## src/rtl/sysref_monitor.sv

```systemverilog
// SYSREF monitor: edge detect, period/phase measurement, lock tracking, loss counting, optional armed sync.
// Latency: sysref_edge_o, phase_o, period_o, locked_o and sync_o all update 1 cycle after pl_sysref_i is sampled high.
// Backpressure: none; a free-running monitor that observes every cycle and never stalls.
//
// Optional feature: define SYSREF_MON_SYNC_EN to build the arm/sync logic; otherwise armed_o/sync_o are tied 0.
//
// Ports:
//   sysclk_i           SYSREF-aligned system clock (only clock)
//   rst_n_i            asynchronous active-low reset
//   pl_sysref_i        SYSREF already captured in sysclk_i domain
//   expected_period_i  expected period in sysclk_i cycles, 0 disables lock
//   arm_i              single-cycle request to emit sync_o on a later locked edge
//   clr_err_i          single-cycle clear of err_count_o
//   sysref_edge_o      one-cycle pulse per SYSREF rising edge
//   period_o           last measured edge-to-edge period
//   phase_o            cycles since last edge (saturating)
//   locked_o           period stable and equal to expected_period_i
//   err_count_o        saturating count of lock-loss events
//   armed_o            arm pending
//   sync_o             one-cycle sync pulse, coincident with sysref_edge_o
module sysref_monitor #(
    parameter int PERIOD_W   = 16,
    parameter int LOCK_COUNT = 8
) (
    input  logic                sysclk_i,
    input  logic                rst_n_i,
    input  logic                pl_sysref_i,
    input  logic [PERIOD_W-1:0] expected_period_i,
    input  logic                arm_i,
    input  logic                clr_err_i,
    output logic                sysref_edge_o,
    output logic [PERIOD_W-1:0] period_o,
    output logic [PERIOD_W-1:0] phase_o,
    output logic                locked_o,
    output logic [7:0]          err_count_o,
    output logic                armed_o,
    output logic                sync_o
);

    typedef enum logic [1:0] {
        ST_IDLE   = 2'd0,
        ST_TRACK  = 2'd1,
        ST_LOCKED = 2'd2
    } state_t;

    state_t              state_q;
    state_t              state_d;
    logic                sysref_q;
    logic                live_q;
    logic [7:0]          match_q;
    logic [7:0]          match_d;
    logic                err_inc;
    logic                sref_rise;
    logic                phase_max;
    logic                period_ok;
    logic [PERIOD_W-1:0] meas;

    // live_q masks the first cycle after reset release so a SYSREF level
    // that is already high is not mistaken for a rising edge.
    assign sref_rise = pl_sysref_i & ~sysref_q & live_q;
    assign phase_max = &phase_o;
    // Phase counter holds (cycles since edge - 1), so the period is one more.
    assign meas      = phase_o + {{(PERIOD_W-1){1'b0}}, 1'b1};
    assign period_ok = (meas == expected_period_i) && (expected_period_i != '0);

    always_comb begin
        state_d = state_q;
        match_d = match_q;
        err_inc = 1'b0;
        case (state_q)
            ST_IDLE: begin
                if (sref_rise) begin
                    state_d = ST_TRACK;
                    match_d = 8'd0;
                end
            end
            ST_TRACK: begin
                if (sref_rise) begin
                    if (period_ok) begin
                        match_d = match_q + 8'd1;
                        if (match_q == 8'(LOCK_COUNT - 1)) begin
                            state_d = ST_LOCKED;
                        end
                    end else begin
                        match_d = 8'd0;
                    end
                end else if (phase_max) begin
                    state_d = ST_IDLE;
                    match_d = 8'd0;
                end
            end
            ST_LOCKED: begin
                if (sref_rise) begin
                    if (!period_ok) begin
                        state_d = ST_TRACK;
                        match_d = 8'd0;
                        err_inc = 1'b1;
                    end
                end else if (phase_max) begin
                    state_d = ST_IDLE;
                    match_d = 8'd0;
                    err_inc = 1'b1;
                end
            end
            default: begin
                state_d = ST_IDLE;
                match_d = 8'd0;
            end
        endcase
    end

    always_ff @(posedge sysclk_i or negedge rst_n_i) begin
        if (!rst_n_i) begin
            state_q       <= ST_IDLE;
            match_q       <= 8'd0;
            sysref_q      <= 1'b0;
            live_q        <= 1'b0;
            sysref_edge_o <= 1'b0;
            phase_o       <= '0;
            period_o      <= '0;
            locked_o      <= 1'b0;
            err_count_o   <= 8'd0;
        end else begin
            state_q       <= state_d;
            match_q       <= match_d;
            sysref_q      <= pl_sysref_i;
            live_q        <= 1'b1;
            sysref_edge_o <= sref_rise;
            locked_o      <= (state_d == ST_LOCKED);

            if (sref_rise) begin
                phase_o <= '0;
            end else if (!phase_max) begin
                phase_o <= meas;
            end

            // The first edge only starts the measurement.
            if (sref_rise && (state_q != ST_IDLE)) begin
                period_o <= meas;
            end

            if (clr_err_i) begin
                err_count_o <= 8'd0;
            end else if (err_inc && (err_count_o != 8'hFF)) begin
                err_count_o <= err_count_o + 8'd1;
            end
        end
    end

`ifdef SYSREF_MON_SYNC_EN
    logic sync_fire;

    // Fires on an edge whose cycle will show locked_o=1 while an arm was
    // already pending; an arm_i in the same cycle re-arms for a later edge.
    assign sync_fire = sref_rise & armed_o & (state_d == ST_LOCKED);

    always_ff @(posedge sysclk_i or negedge rst_n_i) begin
        if (!rst_n_i) begin
            armed_o <= 1'b0;
            sync_o  <= 1'b0;
        end else begin
            armed_o <= (armed_o & ~sync_fire) | arm_i;
            sync_o  <= sync_fire;
        end
    end
`else
    logic unused_arm;

    assign unused_arm = arm_i;
    assign armed_o    = 1'b0;
    assign sync_o     = 1'b0;
`endif

endmodule

```

## config.mk

```make
export PLATFORM = asap7
export DESIGN_NAME = sysref_monitor
export DESIGN_NICKNAME = d
export VERILOG_FILES = /design/src/rtl/sysref_monitor.sv
export SDC_FILE = /design/constraint.sdc
export NUM_CORES = 1
export LEC_CHECK = 0
export BUFFER_PORTS_ARGS = -buffer_cell BUFx2_ASAP7_75t_R
export CORE_MARGIN = 1.5
export CORE_UTILIZATION = 30
export CORNER = BC
export CTS_BUF_LIST = BUFx4_ASAP7_75t_R BUFx8_ASAP7_75t_R
export DETAILED_ROUTE_END_ITERATION = 8
export PLACE_DENSITY_LB_ADDON = 0.05
export SYNTH_ARGS = -nofsm -noshare
export SYNTH_HDL_FRONTEND = slang
export SYNTH_SLANG_ARGS = --single-unit
```

## constraint.sdc

```tcl
# times in ps, capacitances in fF
create_clock -name sysclk_i -period 530 [get_ports sysclk_i]
set_input_delay 53 -clock sysclk_i [delete_from_list [all_inputs] [get_ports sysclk_i]]
set_output_delay 53 -clock sysclk_i [all_outputs]
set_load 3 [all_outputs]
```

==> metrics.md, run 1 <==
| Metric | Value |
|---|---|
| Root Buffer | BUFx4 |
| Worst Path Arrival | 396 ps |
| Post-synth ARST share | 100% |
| Max Clk Rate | 2.83 GHz |
| Sequential area share after synthesis | 40.7% |
| CTS sink count | 53 |
| Initial DRC Count | 62 |
| Commonest non-fill, non-tap cell in the layout | BUFx2 |
| Critical path peak fanout | 24 |
| Most frequent cells in the layout | BUFx2, INVx1, TIEHIx1 |
| Number of synthesized register bits | 53 |
| RD Place Congestion | 0.537 |
| Max Slew Vio Count | 0 |
| Drt wl/cell | 2.07 µm |
| Leading area contributor after synthesis | DFFASRHQNx1 |
| PortBufs | 61 |
| Postcts setup bufs | 0 |
| Top cells by area, synth | DFFASRHQNx1, XNOR2x2, OA21x2 |
| Worst Clk Skew | 4.24 ps |
| Die area | 250 µm² |
| Cells after synthesis | 351 |
| Area occupied by multi-input gates | 25.0 µm² |
| Largest net degree at the start of global routing | 54 |
| Die W | 15.8 µm |
| # rows | 47 |
| Worst Hold Depth | 1 |
| Die height | 15.8 µm |
| H-Tree Depth | 2 |
| CTS resizes | 0 |
| Critical path class | flop to flop |
| Worst-Margin Slew | 186 ps |
| Post-layout min period | 353 ps |
| CP max stage cell | DFFASRHQNx1 |
| Syn Area/Cell | 0.140 µm² |
| Share of cells above drive strength 1 | 36.9% |
| Crit path max-delay family | simple AND/OR/NAND/NOR gates |
| Rel. slew slack | 41.8% |
| Clock Pin Slew Worst Setup and Hold Paths | 22 ps |
| Worst Hold Class | input pin to flop |
| Vias/cell | 6.25 |
| Core ar. | 162 µm² |
| Synth unique cells | 40 |
| Worst path required time | 572 ps |
| Pwr Total | 0.334 mW |
| GRT Util Overall | 5.71% |
| Maximum vdd ir drop | 0.00186 V |
| Most frequent CP cell | NOR3x2 |
| Leakage | 30.7 nW |
| Fin Setup TNS | 0 ps |
| Antenna viol nets, final | 0 |
| Critical Path Max Stage Delay | 70 ps |
| Setup Viol. Count Final | 0 |
| FF/Latch Area | 20.1 µm² |
| Antenna cells | 0 |
| Post-place setup slack | 184 ps |
| Vias in the first global route | 3258 |
| Starting density of the core | 30.4% |
| Nets | 478 |
| RSZ-0062 raised after global routing | false |
| Number of CTS-inserted buffers | 5 |
| Yosys warns | 1 |
| Crit share post-route | 66.7% |
| Critical path buffers and inverters | 0 |
| Top-area cell type share of the netlist area | 40.7% |
| CTS tree | done |
| DRC errors left | 0 |
| Vias | 3450 |
| Final HPWL DP | 836 µm |
| Run status | completed |
| Global route overflow | 0 |
| Final hold violations | 0 |
| Post-synth top flop | DFFASRHQNx1 |
| Fill cells | 856 |
| Final wirelength | 1.14 mm |
| Max clock buf depth | 2 |
| CP endpoint kind | flop |
| Global-route wire length before repair | 1.77 mm |
| I/O pins | 65 |
| CP cell instances | OR4x1, OR2x6, OR4x2, OR3x1, OA21x2, NOR3x2, OA31x2, NOR3x2 |
| Worst-Skew Late Latency | 47 ps |
| CP Depth | 8 |
| Hold buffers post-CTS | 0 |
| MaxCap Viol Count | 0 |
| Area Growth Syn to Fin | 18.2% |
| R2R cell count | 8 |
| Final setup margin | 177 ps |
| Pre-antenna DRT Iters | 3 |
| Startpoint types | flop |
| Synthesized area | 49.3 µm² |
| Power per Cell Area | 5740 nW/µm² |
[state kept, by name, summed over array words and instances, names as in the netlist]
register       count
state_q            1
period_o          16
sysref_edge_o      1
phase_o           16
err_count_o        8
locked_o           1
live_q             1
match_q            8
sysref_q           1
[synth_stat cells (2+ instances only)]
| library cell | number |
|---|---|
| OAI21x1 | 11 |
| DFFASRHQNx1 | 53 |
| AO22x1 | 7 |
| AO21x1 | 25 |
| INVx1 | 59 |
| NOR3x2 | 3 |
| OA21x2 | 26 |
| BUFx6f | 2 |
| AOI21x1 | 3 |
| AND2x2 | 21 |
| AND5x1 | 2 |
| OA211x2 | 4 |
| XOR2x2 | 9 |
| NOR2x1 | 7 |
| OR4x1 | 12 |
| AO32x1 | 4 |
| AND3x1 | 12 |
| AND4x1 | 4 |
| BUFx2 | 12 |
| OR5x1 | 6 |
| NAND3x1 | 4 |
| XNOR2x2 | 19 |
| OR3x1 | 18 |
| NOR3x1 | 3 |
| OR2x2 | 10 |
[stage by stage]
step	util [%]	area [µm²]	instances	hold slack (ps)
5_1_grt	35.9	58.3	552	3.33
6_report	35.9	58.3	552	6.06
3_5_place_dp	35.3	57.3	544	38.4
2_1_floorplan	-	51.7	405	36.1
4_1_cts	35.9	58.3	552	4.70
3_3_place_gp	35.3	57.3	544	38.2
[layout make-up]
cell class	instances	area share, %
Multi-Input combinational cell	221	43.0
Sequential cell	53	34.5
Timing Repair Buffer	61	7.63
Tap cell	94	4.70
Inverter	59	4.43
Tie cell	56	4.20
Clock buffer	7	1.48
Clock inverter	1	0.100
[worst register-to-register path, delay by kind of cell (launching register included)]
kind,cells,stage delay [ps]
and+or+nand+nor,6,212
DFF,1,70
AOI/OAI and AO/OA,2,69
[path summary, 6_finish.rpt]
| check | from | end | slack (ps) |
|---|---|---|---|
| min reg2reg | period_o[15] | period_o[15] | 38 |
| min | pl_sysref_i | sysref_q | 6 |
| max in group asynchronous | rst_n_i | phase_o[8] | 453 |
| max | phase_o[0] | err_count_o[6] | 177 |
| min in group asynchronous | rst_n_i | err_count_o[4] | 43 |
| max reg2reg | phase_o[0] | err_count_o[6] | 177 |
[cell families after synthesis]
| kind of cell | count (synthesis) | synth area share [%] |
|---|---|---|
| AND/OR/NAND/NOR | 106 | 22.4 |
| XOR/XNOR | 29 | 9.46 |
| flip-flops | 53 | 40.7 |
| buffers and inverters | 75 | 8.31 |
| other | 2 | 0.177 |
| AO/OA/AOI/OAI | 85 | 18.7 |
| adder cells (fa/ha/maj) | 1 | 0.266 |
[metal layers]
metal / track usage (%) / wire length [µm] / vias up
M1: - / - / 1334
M4: 2.27 / 68 / 41
M6: 0 / 0 / 0
M2: 12.3 / 471 / 1954
M5: 1.67 / 44 / 0
M3: 11.6 / 558 / 121
M7: 0 / 0 / -
[power by group]
| group | total [mW] | switching (mW) | internal [mW] | leakage (nW) |
|---|---|---|---|---|
| Clock | 0.0912 | 0.0508 | 0.0404 | 0.718 |
| Sequential | 0.129 | 0.0139 | 0.115 | 5.50 |
| Combinational | 0.114 | 0.0562 | 0.0581 | 24.5 |
(Power assumes the default switching activity.)
==> run 2, diff against run 1 <==
--- a/config.mk
+++ b/config.mk
@@ -5,6 +5,7 @@
 export SDC_FILE = /design/constraint.sdc
 export NUM_CORES = 1
 export LEC_CHECK = 0
+export ABC_AREA = 1
 export BUFFER_PORTS_ARGS = -buffer_cell BUFx2_ASAP7_75t_R
 export CORE_MARGIN = 1.5
 export CORE_UTILIZATION = 30
==> constraint.sdc (replaced) <==
# times in ps, capacitances in fF
create_clock -name sysclk_i -period 315 [get_ports sysclk_i]
set_input_delay 31.5 -clock sysclk_i [delete_from_list [all_inputs] [get_ports sysclk_i]]
set_output_delay 31.5 -clock sysclk_i [all_outputs]
set_load 3 [all_outputs]
==> metrics.md, run 2 <==
| Metric | Value |
|---|---|
| Cells after synthesis | 506 (+44%) |
| Biggest regs | period_o (16), phase_o (16) |
| Worst Path Arrival | 337 ps (-59 ps) |
| H-Tree Depth | 2 (unchanged) |
| Final HPWL DP | 1.13 mm (+36%) |
| Antenna viol nets, final | 0 (unchanged) |
| Reg power frac | 34.5% (-4.0 points) |
| Vias in the first global route | 4011 (+23%) |
| Clock group share of total power | 23.6% (-3.7 points) |
| CP endpoint kind | flop |
| Synthesized area | 60.4 µm² (+22%) |
| Drt wl/cell | 1.88 µm (-9.2%) |
| Post-route core utilization | 36.1% (+0.19 points) |
| Fin Setup TNS | 0 ps (unchanged) |
| DRC errors left | 0 (unchanged) |
| Combinational share of power | 41.9% (+7.7 points) |
| Leakage | 36.5 nW (+19%) |
| Clock Pin Slew Worst Setup and Hold Paths | 24 ps (+2 ps) |
| CP max stage cell | DFFASRHQNx1 |
| Net Sw Frac | 45.0% (+8.9 points) |
| Area Growth Syn to Fin | 18.7% |
| Reg-to-Reg Start | phase_o[6] |
| CTS tree | done |
| Critical Path Max Stage Delay | 61 ps (-9 ps) |
| Power per Cell Area | 8480 nW/µm² (+48%) |
| Max clock buf depth | 2 (unchanged) |
| Most frequent cells in the layout | INVx1, NOR2x1, NAND2x1 |
| CP cell instances | NOR2x1, NAND2x1, NOR2x2, AOI21x1, NOR3x1, OAI21x1, NOR2x1, NAND3x1, OAI21x1, OAI21x1, NAND2x1, NAND2x1 |
| Maximum vdd ir drop | 0.00239 V (+28%) |
| Placed Area | 70.2 µm² (+22%) |
| Number of CTS-inserted buffers | 5 (unchanged) |
| Post-route cell area | 71.6 µm² (+23%) |
| Worst setup startpoint | phase_o[6] |
| Finished Layout Cells | 737 (+34%) |
| GRT Util Overall | 5.72% (+0.0069 points) |
| Vias | 4331 (+26%) |
| RSZ-0062 raised after global routing | false |
| Post-synth top flop | DFFASRHQNx1 |
| Xor and xnor area share after synthesis | 2.13% (-7.3 points) |
| MaxCap Viol Count | 0 (unchanged) |
| Synth unique cells | 27 (-33%) |
| CTS sink count | 53 (unchanged) |
| Crit path max-delay family | simple AND/OR/NAND/NOR gates |
| Area occupied by multi-input gates | 34.9 µm² (+39%) |
| Crit share post-route | 96.2% (+30 points) |
| Syn Area/Cell | 0.119 µm² (-15%) |
| Die height | 17.2 µm (+8.6%) |
| Most common cell in the netlist | INVx1 |
| I/O pins | 65 (unchanged) |
| Adder-Cell Fraction of Synth Area | 0% (-0.27 points) |
| Worst Hold Class | input pin to flop |
| Final wirelength | 1.38 mm (+21%) |
| Placed cell count | 724 (+33%) |
| Antenna cells | 0 (unchanged) |
| RD Place Congestion | 0.559 (+4.1%) |
| Worst path required time | 349 ps (-223 ps) |
| Leading area contributor after synthesis | DFFASRHQNx1 |
| Top cells by area, synth | DFFASRHQNx1, NOR2x1, NAND2x1 |
| Largest net degree at the start of global routing | 54 (unchanged) |
| Rel. slew slack | 37.4% (-4.3 points) |
| Compound-gate portion of the synthesized area | 18.1% (-0.57 points) |
| Setup Viol. Count Final | 0 (unchanged) |
| Max Clk Rate | 3.30 GHz (+17%) |
| M3 WL post-DR | 609 µm (+9.1%) |
| Global route overflow | 0 (unchanged) |
| Critical path buffers and inverters | 0 (unchanged) |
| Worst-Skew Late Latency | 47 ps (about the same) |
| Critical path class | flop to flop |
| Critical path peak fanout | 7 (-71%) |
| Initial DRC Count | 72 (+16%) |
| Nets | 653 (+37%) |
| Pre-antenna DRT Iters | 2 (-1) |
| FF/Latch Area | 20.1 µm² (unchanged) |
| Commonest non-fill, non-tap cell in the layout | INVx1 |
| M2 wire length | 667 µm (+42%) |
| Worst-Margin Slew | 200 ps (+13.8 ps) |
| Worst Clk Skew | 3.78 ps (-0.461 ps) |
| Die W | 17.2 µm (+8.6%) |
| Share of cells above drive strength 1 | 21.0% (-16 points) |
| Die area | 295 µm² (+18%) |
| Sw power | 0.273 mW (+130%) |
| Fill cells | 1053 (+23%) |
| Global-route wire length before repair | 2.16 mm (+21%) |
| Post-synth ARST share | 100% (unchanged) |
| Synth top cells by count | INVx1, NOR2x1, NAND2x1 |
| Root Buffer | BUFx4 |
| Final hold violations | 0 (unchanged) |
| Sequential area share after synthesis | 33.3% (-7.5 points) |
| Number of synthesized register bits | 53 (unchanged) |
| # rows | 52 (+11%) |
| Top-area cell type share of the netlist area | 33.3% (-7.5 points) |
| Largest family of logic cells by synthesized area | simple AND/OR/NAND/NOR gates |
| PortBufs | 61 (unchanged) |
| M4 wire len | 70 µm (+2.9%) |
| Internal cell power | 0.334 mW (+56%) |
| Yosys warns | 1 (unchanged) |
| Startpoint types | flop |
| Core ar. | 199 µm² (+22%) |
| Run status | completed |
| Vias/cell | 5.88 (-6.0%) |
| Starting density of the core | 30.4% (about the same) |
| HP Start | pl_sysref_i |
| Max Slew Vio Count | 0 (unchanged) |
| Simple-gate portion of the synthesized area | 37.3% (+15 points) |
| Post-layout min period | 303 ps (-50.3 ps) |
## run 2: cell count changes in the layout (fill, tap and decap cells not counted), sizes merged, moves of 12 or more
cell / before / now
AO21: 26 / 42
AOI21: 3 / 25
NOR2: 7 / 85
OA21: 26 / 5
OAI21: 11 / 30
NAND2: 1 / 74
INV: 60 / 106
XNOR2: 20 / 2
NAND3: 4 / 17
OR4: 13 / 0
BUF: 68 / 80
OR3: 18 / 0
## run 2: area by class of cell
cell class / instances / area share (%)
Clock buffer: 5 / 0.712
Clock inverter: 3 / 0.427
Inverter: 103 / 6.45
Multi-Input combinational cell: 338 / 48.7
Sequential cell: 53 / 28.0
Tap cell: 104 / 4.23
Tie cell: 56 / 3.42
Timing Repair Buffer: 75 / 8.04
## run 2: logic make-up (layout without fill, tap and decap cells)
group                     count (synthesis)  count (layout)
AOI/OAI and AO/OA                       104             104
xor gates and xnor gates                  8               8
other                                     2              56
and+or+nand+nor                         226             226
buffers and inverters                   113             186
DFF                                      53              53
## run 2: final timing paths
kind	end	slack, ps	depth (start not counted)
worst max-delay path	err_count_o[1]	12	12
worst min-delay path	sysref_q	6	3
worst max register to register	err_count_o[1]	12	12
worst min register to register	match_q[2]	39	1
max in group asynchronous	phase_o[5]	256	1
min in group asynchronous	err_count_o[3]	10	1
## run 2: tightest hold or removal path, delay by kind of cell
family | cells | cell delay, ps
buffers and inverters | 3 | 36
## run 2: repair_timing
action / in CTS / in global routing
gates resized for setup: 0 / 1
hold endpoints to repair: 1 / 0
setup buffers: 0 / 3
hold buffers: 2 / 0
endpoints found under the setup margin: 0 / 8
## run 2: power groups by stage
stage          sequential [mW]  clock, mW  combinational, mW
6_report                 0.210      0.143              0.254
3_5_place_dp             0.221          0              0.264
2_1_floorplan            0.220          0              0.199
4_1_cts                  0.215      0.151              0.265
3_3_place_gp             0.221          0              0.263
5_1_grt                  0.211      0.156              0.267
## run 2: layer usage
layer | share of wire, % | track usage, % | vias to the layer above
M5 | 2.7 | 1.40 | 0
M4 | 5.1 | 1.75 | 38
M2 | 48 | 14.4 | 2394
M7 | 0 | 0 | -
M3 | 44 | 10.4 | 145
M1 | - | - | 1754
M6 | 0 | 0 | 0
## run 2: per-stage QoR
stage	setup WS [ps]	total power, mW	hold WS, ps
after floorplan	26.3	0.419	14.6
after global placement	12.0	0.484	33.9
after detailed placement	9.01	0.485	33.9
after CTS	5.28	0.631	4.05
after global routing	1.14	0.634	3.64
final	12.0	0.607	6.05
==> run 3, diff against run 2 <==
--- a/config.mk
+++ b/config.mk
@@ -5,10 +5,9 @@
 export SDC_FILE = /design/constraint.sdc
 export NUM_CORES = 1
 export LEC_CHECK = 0
-export ABC_AREA = 1
 export BUFFER_PORTS_ARGS = -buffer_cell BUFx2_ASAP7_75t_R
 export CORE_MARGIN = 1.5
-export CORE_UTILIZATION = 30
+export CORE_UTILIZATION = 25
 export CORNER = BC
 export CTS_BUF_LIST = BUFx4_ASAP7_75t_R BUFx8_ASAP7_75t_R
 export DETAILED_ROUTE_END_ITERATION = 8
==> constraint.sdc (replaced) <==
# times in ps, capacitances in fF
create_clock -name sysclk_i -period 315 [get_ports sysclk_i]
set_input_delay 31.5 -clock sysclk_i [delete_from_list [all_inputs] [get_ports sysclk_i]]
set_output_delay 31.5 -clock sysclk_i [all_outputs]
set_load 1 [all_outputs]
==> metrics.md, run 3 (synthesis gave the netlist of run 1 again) <==
| Metric | Value |
|---|---|
| GRT Util Overall | 5.23% (-0.49 points) |
| Share of cells above drive strength 1 | 39.3% (+18 points) |
| Core ar. | 193 µm² (-3.0%) |
| Pre-antenna DRT Iters | 2 (unchanged) |
| Final HPWL DP | 904 µm (-20%) |
| Crit share post-route | 95.4% (-0.79 points) |
| CP max stage cell | OR4x1 |
| Power per Cell Area | 9170 nW/µm² (+8.2%) |
| Biggest regs | period_o (16), phase_o (16) |
| Run status | completed |
| Global route overflow | 0 (unchanged) |
| CP Depth | 9 (-3) |
| Startpoint types | flop |
| Final hold violations | 0 (unchanged) |
| Critical path peak fanout | 8 (+1) |
| Maximum vdd ir drop | 0.00256 V (+7.1%) |
| Largest net degree at the start of global routing | 54 (unchanged) |
| Fill cells | 991 (-5.9%) |
| Worst setup startpoint | phase_o[0] |
| Max Clk Rate | 3.33 GHz (+0.83%) |
| Worst Path Arrival | 335 ps (-2 ps) |
| Pwr Total | 0.551 mW (-9.3%) |
| CP cell instances | OR4x1, OR2x6, OR4x2, BUFx3, OR2x2, AND2x4, OR5x1, OAI21x1, OA211x2 |
| Vias/cell | 6.28 (+6.9%) |
| Nets | 497 (-24%) |
| Max clock buf depth | 2 (unchanged) |
| Most frequent cells in the layout | BUFx2, INVx1, TIEHIx1 |
| CTS tree | done |
| # rows | 51 (-1.9%) |
| RSZ-0062 raised after global routing | false |
| CTS sink count | 53 (unchanged) |
| Post-route core utilization | 31.2% (-4.9 points) |
| Critical path class | flop to flop |
| Vias | 3632 (-16%) |
| Leakage | 32.9 nW (-9.8%) |
| Worst Hold Depth | 3 (unchanged) |
| Worst Clk Skew | 3.41 ps (-0.373 ps) |
| MaxCap Viol Count | 0 (unchanged) |
| Worst-Skew Late Latency | 46 ps (about the same) |
| Max Slew Vio Count | 0 (unchanged) |
| Die height | 17.0 µm (-0.81%) |
| H-Tree Depth | 2 (unchanged) |
| Worst path required time | 349 ps (about the same) |
| Reg-to-Reg Start | phase_o[0] |
| Initial DRC Count | 59 (-18%) |
| Critical path buffers and inverters | 1 (+1) |
| Worst Hold Class | input pin to flop |
| Commonest non-fill, non-tap cell in the layout | BUFx2 |
| Antenna viol nets, final | 0 (unchanged) |
| Number of CTS-inserted buffers | 5 (unchanged) |
| Die W | 17.0 µm (-0.81%) |
| Setup Viol. Count Final | 0 (unchanged) |
| Fin Setup TNS | 0 ps (unchanged) |
| Area Growth Syn to Fin | 21.9% |
| Critical Path Max Stage Delay | 47 ps (-14 ps) |
| Placed Area | 59.1 µm² (-16%) |
| RD Place Congestion | 0.530 (-5.2%) |
| CP endpoint kind | flop |
| Crit path max-delay family | simple AND/OR/NAND/NOR gates |
| Drt wl/cell | 2.10 µm (+12%) |
| Starting density of the core | 25.6% (-4.8 points) |
| Antenna cells | 0 (unchanged) |
| Final wirelength | 1.22 mm (-12%) |
| Worst-Margin Slew | 196 ps (-4.45 ps) |
| HP Start | clr_err_i |
| Clock Pin Slew Worst Setup and Hold Paths | 23 ps (about the same) |
| Global-route wire length before repair | 1.87 mm (-13%) |
| Hold slack | 2.56 ps (-3.49 ps) |
| Post-layout min period | 301 ps (-2.49 ps) |
| Rel. slew slack | 38.8% (+1.4 points) |
| R2R cell count | 9 (-3) |
| Vias in the first global route | 3470 (-13%) |
| CTS resizes | 0 (unchanged) |
| I/O pins | 65 (unchanged) |
| Post-route cell area | 60.1 µm² (-16%) |
| Root Buffer | BUFx4 |
| PortBufs | 61 (unchanged) |
| DRC errors left | 0 (unchanged) |
| Die area | 290 µm² (-1.6%) |
-- run 3: cell count changes in the layout (fill, tap and decap cells not counted), moves of 18 or more --
| cell | change |
|---|---|
| OA21x2 | +21 |
| INVx1 | -36 |
| OR3x1 | +18 |
| OAI21x1 | -19 |
| AOI21x1 | -22 |
| NAND2x1 | -70 |
| NOR2x1 | -73 |
-- run 3: final cells by class --
type | count | area (µm²) | share of cell area (%)
tie cells | 56 | 2.45 | 4.08
multi-input cells | 221 | 25.0 | 41.7
clock buffers | 7 | 0.787 | 1.31
flip-flops and latches | 53 | 20.1 | 33.4
inverters | 59 | 2.58 | 4.29
repair buffers | 80 | 6.18 | 10.3
well taps | 102 | 2.97 | 4.95
-- run 3: tightest hold or removal path, delay by kind of cell --
family                 cells  cell delay [ps]
buffers and inverters      2               24
AND/OR/NAND/NOR            1                7
-- run 3: routing by layer --
metal	vias to the layer above	wire length, µm	track usage (%)	part of all wire (%)
M7	-	0	0	0
M6	0	0	0	0
M5	0	44	1.44	3.6
M4	39	74	1.98	6.1
M3	143	607	10.8	50
M2	2079	489	11.2	40
M1	1371	-	-	-
-- run 3: repair_timing --
action,in CTS,in global routing
endpoints found under the setup margin,0,0
hold buffers,3,0
hold endpoints to repair,2,0
setup buffers,0,0
-- run 3: worst paths after layout --
kind | slack [ps] | endpoint
max | 14 | err_count_o[2]
min | 3 | err_count_o[6]
max reg2reg | 14 | err_count_o[2]
min reg2reg | 38 | period_o[15]
max in group asynchronous | 256 | period_o[9]
min in group asynchronous | 20 | err_count_o[4]
-- run 3: per-stage QoR --
stage	worst slack (ps)	instances
4_1_cts	13.7	578
6_report	14.4	578
3_5_place_dp	17.4	568
5_1_grt	7.51	578
2_1_floorplan	26.6	405
3_3_place_gp	17.7	568
-- run 3: where the power goes --
group	internal, mW	switching [mW]	total [mW]	leakage, nW
logic	0.109	0.0946	0.204	26.8
clock network	0.0603	0.0846	0.145	0.609
registers	0.193	0.00957	0.202	5.50
total	0.362	0.189	0.551	32.9
